==> config.mk <==
export PLATFORM = ihp-sg13g2
export DESIGN_NAME = seg7_scan_driver
export DESIGN_NICKNAME = d
export VERILOG_FILES = /design/src/rtl/seg7_scan_driver.sv
export SDC_FILE = /design/constraint.sdc
export NUM_CORES = 1
export LEC_CHECK = 0
export BUFFER_PORTS_ARGS = -buffer_cell sg13g2_buf_2
export CELL_PAD_IN_SITES_DETAIL_PLACEMENT = 1
export CELL_PAD_IN_SITES_GLOBAL_PLACEMENT = 1
export CORE_MARGIN = 35
export CORE_UTILIZATION = 45
export CTS_CLUSTER_SIZE = 5
export DETAILED_ROUTE_END_ITERATION = 10
export PLACE_DENSITY = 0.91
export SKIP_CTS_REPAIR_TIMING = 1
export SLEW_MARGIN = 20
export SYNTH_ARGS = -nofsm -noshare
export SYNTH_HDL_FRONTEND = slang
export SYNTH_SLANG_ARGS = --single-unit
==> constraint.sdc <==
create_clock -name clk -period 2.2 [get_ports clk]
set_clock_uncertainty 0.15 [all_clocks]
set_input_delay 0.11 -clock clk [delete_from_list [all_inputs] [get_ports clk]]
set_output_delay 0.11 -clock clk [all_outputs]
set_load 0.005 [all_outputs]
==> src/rtl/seg7_scan_driver.sv <==
// Multiplexed 7-segment scan driver. It shows frame-coherent digit snapshots,
// inserts an anti-ghost blank window at the start of every slot, and blinks edited digits.
module seg7_scan_driver #(
  parameter int N_DIGITS       = 8,
  parameter int SCAN_DIV       = 50000,
  parameter int BLANK_CYCLES   = 500,
  parameter int BLINK_FRAMES   = 64,
  parameter int SEG_ACTIVE_LOW = 1,
  parameter int DIG_ACTIVE_LOW = 1
) (
  input  logic                    clk,
  input  logic                    rst_n,
  input  logic                    enable,
  input  logic [4*N_DIGITS-1:0]   digits_bcd,
  input  logic [N_DIGITS-1:0]     dp_in,
  input  logic [N_DIGITS-1:0]     blink_mask,
  output logic [6:0]              seg,
  output logic                    dp,
  output logic [N_DIGITS-1:0]     an,
  output logic                    frame_tick
);

  localparam int SW = (SCAN_DIV > 1) ? $clog2(SCAN_DIV) : 1;
  localparam int DW = (N_DIGITS > 1) ? $clog2(N_DIGITS) : 1;
  localparam int FW = (BLINK_FRAMES > 1) ? $clog2(BLINK_FRAMES) : 1;

  localparam logic [SW-1:0]       SLOT_LAST  = SW'(SCAN_DIV - 1);
  localparam logic [SW-1:0]       BLANK_END  = SW'(BLANK_CYCLES);
  localparam logic [DW-1:0]       DIGIT_LAST = DW'(N_DIGITS - 1);
  localparam logic [FW-1:0]       FRAME_LAST = FW'(BLINK_FRAMES - 1);
  localparam logic [N_DIGITS-1:0] AN_ONE     = N_DIGITS'(1);
  // XOR masks that turn the active-high internal form into pad polarity; also the "off" levels.
  localparam logic [6:0]          SEG_POL    = (SEG_ACTIVE_LOW != 0) ? 7'h7F : 7'h00;
  localparam logic                DP_POL     = (SEG_ACTIVE_LOW != 0) ? 1'b1 : 1'b0;
  localparam logic [N_DIGITS-1:0] AN_POL     = (DIG_ACTIVE_LOW != 0) ? {N_DIGITS{1'b1}} : {N_DIGITS{1'b0}};

  function automatic logic [6:0] bcd_to_seg(input logic [3:0] val);
    logic [6:0] pattern;
    case (val)
      4'd0:    pattern = 7'h3F;
      4'd1:    pattern = 7'h06;
      4'd2:    pattern = 7'h5B;
      4'd3:    pattern = 7'h4F;
      4'd4:    pattern = 7'h66;
      4'd5:    pattern = 7'h6D;
      4'd6:    pattern = 7'h7D;
      4'd7:    pattern = 7'h07;
      4'd8:    pattern = 7'h7F;
      4'd9:    pattern = 7'h6F;
      4'd10:   pattern = 7'h40;
      default: pattern = 7'h00;
    endcase
    return pattern;
  endfunction

  logic [SW-1:0]         slot_cnt_r;
  logic [DW-1:0]         digit_idx_r;
  logic [FW-1:0]         frame_cnt_r;
  logic                  blink_phase_r;
  logic [4*N_DIGITS-1:0] bcd_snap_r;
  logic [N_DIGITS-1:0]   dp_snap_r;
  logic [N_DIGITS-1:0]   blink_snap_r;
  logic [6:0]            seg_r;
  logic                  dp_r;
  logic [N_DIGITS-1:0]   an_r;
  logic                  frame_tick_r;

  logic                  frame_start_s;
  logic                  slot_wrap_s;
  logic                  frame_wrap_s;
  logic [4*N_DIGITS-1:0] bcd_view_s;
  logic [N_DIGITS-1:0]   dp_view_s;
  logic [N_DIGITS-1:0]   blink_view_s;
  logic [3:0]            cur_bcd_s;
  logic                  lit_s;
  logic [6:0]            seg_on_s;
  logic                  dp_on_s;
  logic [N_DIGITS-1:0]   an_on_s;

  assign frame_start_s = (slot_cnt_r == {SW{1'b0}}) && (digit_idx_r == {DW{1'b0}});
  assign slot_wrap_s   = (slot_cnt_r == SLOT_LAST);
  assign frame_wrap_s  = slot_wrap_s && (digit_idx_r == DIGIT_LAST);

  // Slot, digit, frame and blink counters; a low enable holds the scan at its origin.
  always_ff @(posedge clk or negedge rst_n) begin
    if (!rst_n) begin
      slot_cnt_r    <= {SW{1'b0}};
      digit_idx_r   <= {DW{1'b0}};
      frame_cnt_r   <= {FW{1'b0}};
      blink_phase_r <= 1'b0;
    end else if (!enable) begin
      slot_cnt_r    <= {SW{1'b0}};
      digit_idx_r   <= {DW{1'b0}};
      frame_cnt_r   <= {FW{1'b0}};
      blink_phase_r <= 1'b0;
    end else if (slot_wrap_s) begin
      slot_cnt_r <= {SW{1'b0}};
      if (digit_idx_r == DIGIT_LAST) begin
        digit_idx_r <= {DW{1'b0}};
        if (frame_cnt_r == FRAME_LAST) begin
          frame_cnt_r   <= {FW{1'b0}};
          blink_phase_r <= ~blink_phase_r;
        end else begin
          frame_cnt_r <= frame_cnt_r + 1'b1;
        end
      end else begin
        digit_idx_r <= digit_idx_r + 1'b1;
      end
    end else begin
      slot_cnt_r <= slot_cnt_r + 1'b1;
    end
  end

  // Frame snapshot of the display inputs.
  always_ff @(posedge clk or negedge rst_n) begin
    if (!rst_n) begin
      bcd_snap_r   <= {(4*N_DIGITS){1'b0}};
      dp_snap_r    <= {N_DIGITS{1'b0}};
      blink_snap_r <= {N_DIGITS{1'b0}};
    end else if (frame_start_s) begin
      bcd_snap_r   <= digits_bcd;
      dp_snap_r    <= dp_in;
      blink_snap_r <= blink_mask;
    end else begin
      bcd_snap_r   <= bcd_snap_r;
      dp_snap_r    <= dp_snap_r;
      blink_snap_r <= blink_snap_r;
    end
  end

  // Bypass the snapshot in the capture cycle so a zero-length blank window still shows fresh data.
  always_comb begin
    if (frame_start_s) begin
      bcd_view_s   = digits_bcd;
      dp_view_s    = dp_in;
      blink_view_s = blink_mask;
    end else begin
      bcd_view_s   = bcd_snap_r;
      dp_view_s    = dp_snap_r;
      blink_view_s = blink_snap_r;
    end
  end

  // Active-high pattern for the current slot, before pad polarity.
  always_comb begin
    cur_bcd_s = bcd_view_s[{digit_idx_r, 2'b00} +: 4];
    lit_s     = enable && (slot_cnt_r >= BLANK_END)
                && !(blink_phase_r && blink_view_s[digit_idx_r]);
    if (lit_s) begin
      seg_on_s = bcd_to_seg(cur_bcd_s);
      dp_on_s  = dp_view_s[digit_idx_r];
      an_on_s  = AN_ONE << digit_idx_r;
    end else begin
      seg_on_s = 7'h00;
      dp_on_s  = 1'b0;
      an_on_s  = {N_DIGITS{1'b0}};
    end
  end

  // Pad registers, one clock behind the counters.
  always_ff @(posedge clk or negedge rst_n) begin
    if (!rst_n) begin
      seg_r        <= SEG_POL;
      dp_r         <= DP_POL;
      an_r         <= AN_POL;
      frame_tick_r <= 1'b0;
    end else begin
      seg_r        <= seg_on_s ^ SEG_POL;
      dp_r         <= dp_on_s ^ DP_POL;
      an_r         <= an_on_s ^ AN_POL;
      frame_tick_r <= enable && frame_wrap_s;
    end
  end

  assign seg        = seg_r;
  assign dp         = dp_r;
  assign an         = an_r;
  assign frame_tick = frame_tick_r;

endmodule

-- Word-level counts from Yosys, hierarchy flattened
Memories as Yosys holds them, arrays and structs flattened.
Cells that the tools add are included.
- output and inout port bits: 17
- bits of input ports: 51
- register bits after elaboration: 91
- memories: 1
- memory bits (read-only): 112
- word-level logic and storage cells: 63
- bitwise operators: 4
- shift operators: 2
- reduce and logical (&&, ||, !) cells: 11
- $add $sub $neg: 3
- order comparisons: 2
- equality and inequality tests: 6
- multiplexer cells: 23
- memories (name ; depth ; width ; rd ports ; clocked after memory_dff ; write ports ; RTL line ; source):
    (name not given) ; 16 ; 7 ; 1 ; 0 ; 0 ; 39 ; case (val)
- operator list (operator ; count):
    $mux 16 ; 2
    $mux 32 ; 1
    $shiftx 32x6->4 ; 1
    $mux 6 ; 4
    $mux 8 ; 3
    $add 16x1->16 const B ; 1
    $eq 16x16->1 const B ; 1
    $ge 16x9->1 const B ; 1
    $logic_not 16->1 ; 1
    $mux 3 ; 3
    $not 8->8 ; 1
    $shl 1x3->8 const A ; 1
    $mux 1 ; 7
    $mux 7 ; 1
    $not 7->7 ; 1
    $add 6x1->6 const B ; 1
    $bmux 1 s3 ; 2
    $eq 6x6->1 const B ; 1
    $logic_and 1x1->1 ; 6
    $ne 2x1->1 const B ; 3
    $lt 3x4->1 const B ; 1
    $add 3x1->3 const B ; 1
    $eq 3x3->1 const B ; 1
    $logic_not 3->1 ; 1
    4 further kinds ; 5

-- Logic depth before layout (Yosys ltp)
- depth after elaboration: 10
- gate-level depth with buffers: 12
- gate-level depth less buffers: 8

-- Worst setup path after synthesis
No wires, ideal clock.
- path type: register to register
- from: register slot_cnt_r[11]
- to: register seg_r[3], in the netlist seg[3]
- data arrival time: 1.678 ns
- cell stages (with the launch flop): 13
- buffers on the path: 4
- period minus slack after synthesis: 1.967 ns
- slack: 0.233 ns
- cells stage by stage: dfrbpq_1 > or4_1 > buf_4 > or2_2 > buf_8 > nor2_1 > buf_4 > mux2_1 > a221oi_1 > and2_1 > buf_2 > nand2b_1 > a221oi_1
- RTL lines (element ; RTL line ; source):
    start, declared ; 56 ; logic [SW-1:0] slot_cnt_r;
    start signal, assigned ; 87 ; slot_cnt_r <= {SW{1'b0}};
    start signal, assigned ; 92 ; slot_cnt_r <= {SW{1'b0}};
    start signal, assigned ; 97 ; slot_cnt_r <= {SW{1'b0}};
    $logic_not 16->1 ; 80 ; assign frame_start_s = (slot_cnt_r == {SW{1'b0}}) && (digit_idx_r == {DW{1'b0}});
    $logic_and 1x1->1 ; 80 ;
    $mux 32 ; -- ;
    via bcd_view_s[27] ; 71 ; logic [4*N_DIGITS-1:0] bcd_view_s;
    $shiftx 32x6->4 ; 146 ; cur_bcd_s = bcd_view_s[{digit_idx_r, 2'b00} +: 4];
    $mem_v2 16x7 ; -- ;
    $mux 7 ; 149 ; if (lit_s) begin
    $not 7->7 (no source line) ; -- ;
    end signal, assigned ; 168 ; seg_r <= seg_on_s ^ SEG_POL;
    end, declared ; 63 ; logic [6:0] seg_r;
The timed path passes the listed nets, and every way through them passes these cells. The select of a mux whose other input is x is not followed.
A chain may end at the register's enable or synchronous reset.

-- Final worst setup path
- from: register slot_cnt_r[0]
- to: register an_r[4], in the netlist an[4]
- cells in the longest elaborated chain, start to end: 10
- ends and longest elaborated chain (element ; RTL line ; source):
    $logic_not 16->1 ; 80 ;
    $logic_and 1x1->1 ; 80 ;
    $mux 8 ; -- ;
    $bmux 1 s3 ; 148 ; && !(blink_phase_r && blink_view_s[digit_idx_r]);
    $mux 1 (not written as such) ; 148 ;
    $logic_and 1x1->1 ; 148 ;
    $logic_not 1->1 ; 148 ;
    $logic_and 1x1->1 (*) ; 148 ;
    $mux 8 (*) ; 149 ;
    $not 8->8 (no source line) (*) ; -- ;
    end signal, assigned ; 170 ; an_r <= an_on_s ^ AN_POL;
    end, declared ; 65 ; logic [N_DIGITS-1:0] an_r;
Every way passes the cells marked *; elsewhere a longest branch is shown, timed or not. The select of a mux whose other input is x is not followed.

==> flow_summary.ini <==
[status]
outcome = finished, violations left
violations = fanout limit

[clock_network]
cts_buffer_depth = 2
cts_num_sinks = 91
cts_tree = built
clockRootBuffer = buf_4
clk_pin_slew_worst_paths_ps = 40
clk_latency_ps = 340
numCtsBuffers = 17
cts.htree.levels = 4

[worst_setup_path]
worstReg2RegStart = slot_cnt_r[0]
worstSetupStartpoint = slot_cnt_r[0]
worstPathRequired_ps = 2190
cp_slowest_cell = mux4_1
startpoint_type = flip-flop
r2r_setup_slack_ps = 50
path_class = flip-flop to flip-flop
worst_ep_arrival_time_ps = 2140
cp_max_fo = 8
crit_chain = nor4_2 > nand4_1 > nor2_1 > buf_2 > mux4_1 > o21ai_1 > nand4_1 > buf_1 > nor4_1
end_kind = flip-flop
cpMostUsedCell = nand4_1
cpPeakStageDelay_ps = 260

[detailed_routing]
top_layer = Metal5
drc = 0
viasPerCell = 6.53
wirelength_mm = 21.3
drtAntennaViolNets = 0
metal4_length_mm = 1.24
post_drt_wl_per_cell_um = 35.3
dr_wl_metal3_mm = 8.09
drtIter0Drc = 198
vias = 3939
drtPass1Iterations = 5
wl_metal2_mm = 11.9

[cells_and_area]
fillCellCount = 1147
syn_to_final_growth_pct = 20.6
diodes = 0
mostFrequentLayoutCell = dfrbpq_1
final_layout_size_suffix_gt1_share_pct = 18.7
multi_input_area_um2 = 3270
mostFrequentLayoutCells = 91 x dfrbpq_1, 76 x buf_2, 50 x dlygate4sd3_1
final_nets = 651
stdcell_area_um2 = 10200
seqCellArea_um2 = 4460
final_cells = 603

[floorplanning]
initial_core_util_pct = 46.6
core-area_um2 = 18100
fp.dieArea_um2 = 42800
dieWidth_um = 207
fp.dieH_um = 207
n_tap_cell = 0
fp-row-count = 35
io_pins = 68

[sta]
hold_viol = 0
final_max_slew_viol_count = 0
fmax_mhz = 465
finalSetupViolCount = 0
max_slew.worst_pin.slew_ps = 339
finalCritPeriodShare_pct = 97.7
drv_fanout = 1
period_needed_ps = 2150
slew_headroom_pct = 86.5

[yosys]
synth_area_leaders = dfrbpq_1 53%, mux2_1 7.1%, buf_8 3.1%
synth-main-ff-cell = dfrbpq_1
yosysSeqAreaShare_pct = 52.9
synth.net_count = 496
syn-cell-area_um2 = 8440
synth_warnings = 1
syn-mean-instance-area_um2 = 19.0
synth_area_leader_cell = dfrbpq_1
synth_seq_cells = 91
synthCells = 445
synth_top_area_share_pct = 52.9
yosysUniqueCellTypes = 41

[power]
finalPower_mw = 4.05
p_leak_nw = 507
powerDensity_nw_per_um2 = 398
ir_worst_vdd_v = 0.00404

[global_route]
grt_max_degree = 17
grt_util_all_layers_pct = 5.62
grt_pass1_vias = 3828
grt_pass1_wl_mm = 27.3
grt_overflow = 0
antenna_found_initial = 0

[place]
place.gp.congestion = 0.512
port_buffers = 67
place_area_um2 = 8880
dp_hpwl_mm = 13.9
place_inst = 526

[hold_path]
min_from = bcd_snap_r[17]
hold_path_class = flip-flop to flip-flop

[run]
maxCapViolations = 0
-- report_power, final --
group / internal (mW) / switching, mW
registers: 2.46 / 0.0578
clock network: 0.556 / 0.453
logic: 0.272 / 0.250
total: 3.29 / 0.761
-- metal layers --
metal,global-route usage [%],up-vias
Metal5,0,-
Metal4,0,7
Metal3,8.58,132
Metal2,14.5,1903
Metal1,-,1897
-- sequential cells by signal, indices dropped and copies added (netlist names) --
signal         count
blink_phase_r      1
slot_cnt_r        16
dp_snap_r          8
an                 8
digit_idx_r        3
blink_snap_r       8
bcd_snap_r        32
frame_tick         1
seg                7
dp                 1
frame_cnt_r        6
-- layout make-up --
class	instances	area share [%]
flip-flops and latches	91	43.8
clock buffers	17	3.85
inverters	37	2.03
clock inverters	5	0.268
multi-input cells	284	32.2
repair buffers	169	17.9
-- per-stage QoR --
stage | TNS [ps] | util (%) | worst slack [ps] | hold slack (ps)
3_5_place_dp | 0 | 49.1 | 133 | 129
5_1_grt | -348 | 56.2 | -76.7 | 131
6_report | 0 | 56.2 | 50.9 | 158
3_3_place_gp | 0 | 49.1 | 231 | 125
4_1_cts | 0 | 51.4 | 94.2 | -228
2_1_floorplan | 0 | - | 233 | 55.6
-- worst max-delay path, delay by kind of cell, from the launching register on --
family,cells,cell delay (ps)
flops,1,250
compound gates,1,90
mux,1,260
buf+inv,2,330
simple gates,5,860
-- synth_stat cells, drive strengths merged, types with 4 or more instances --
cell type,number
nand3,17
a22oi,5
nor3,11
mux2,33
or3,4
nor4,11
dfrbpq,91
nor2,22
nand2b,9
inv,37
nor2b,7
a221oi,4
and3,5
mux4,4
and2,27
or2,5
xnor2,17
buf,33
o21ai,28
xor2,8
nand2,27
a21oi,22
nand4,7
-- final timing paths --
path                                  end  cells after the start
min                        bcd_snap_r[17]                      2
min in group asynchronous           an[5]                      2
min reg2reg                bcd_snap_r[17]                      2
max                                 an[4]                      9
max in group asynchronous          seg[0]                      5
max reg2reg                         an[4]                      9
-- cells by family (layout without fill, tap and decap cells) --
family	Yosys count	in the layout	synth area share (%)
simple gates	160	160	18.2
flops	91	91	52.9
buf+inv	70	228	8.54
compound gates	62	62	7.23
mux	37	37	8.91
xor+xnor	25	25	4.30
(Power assumes the default switching activity.)
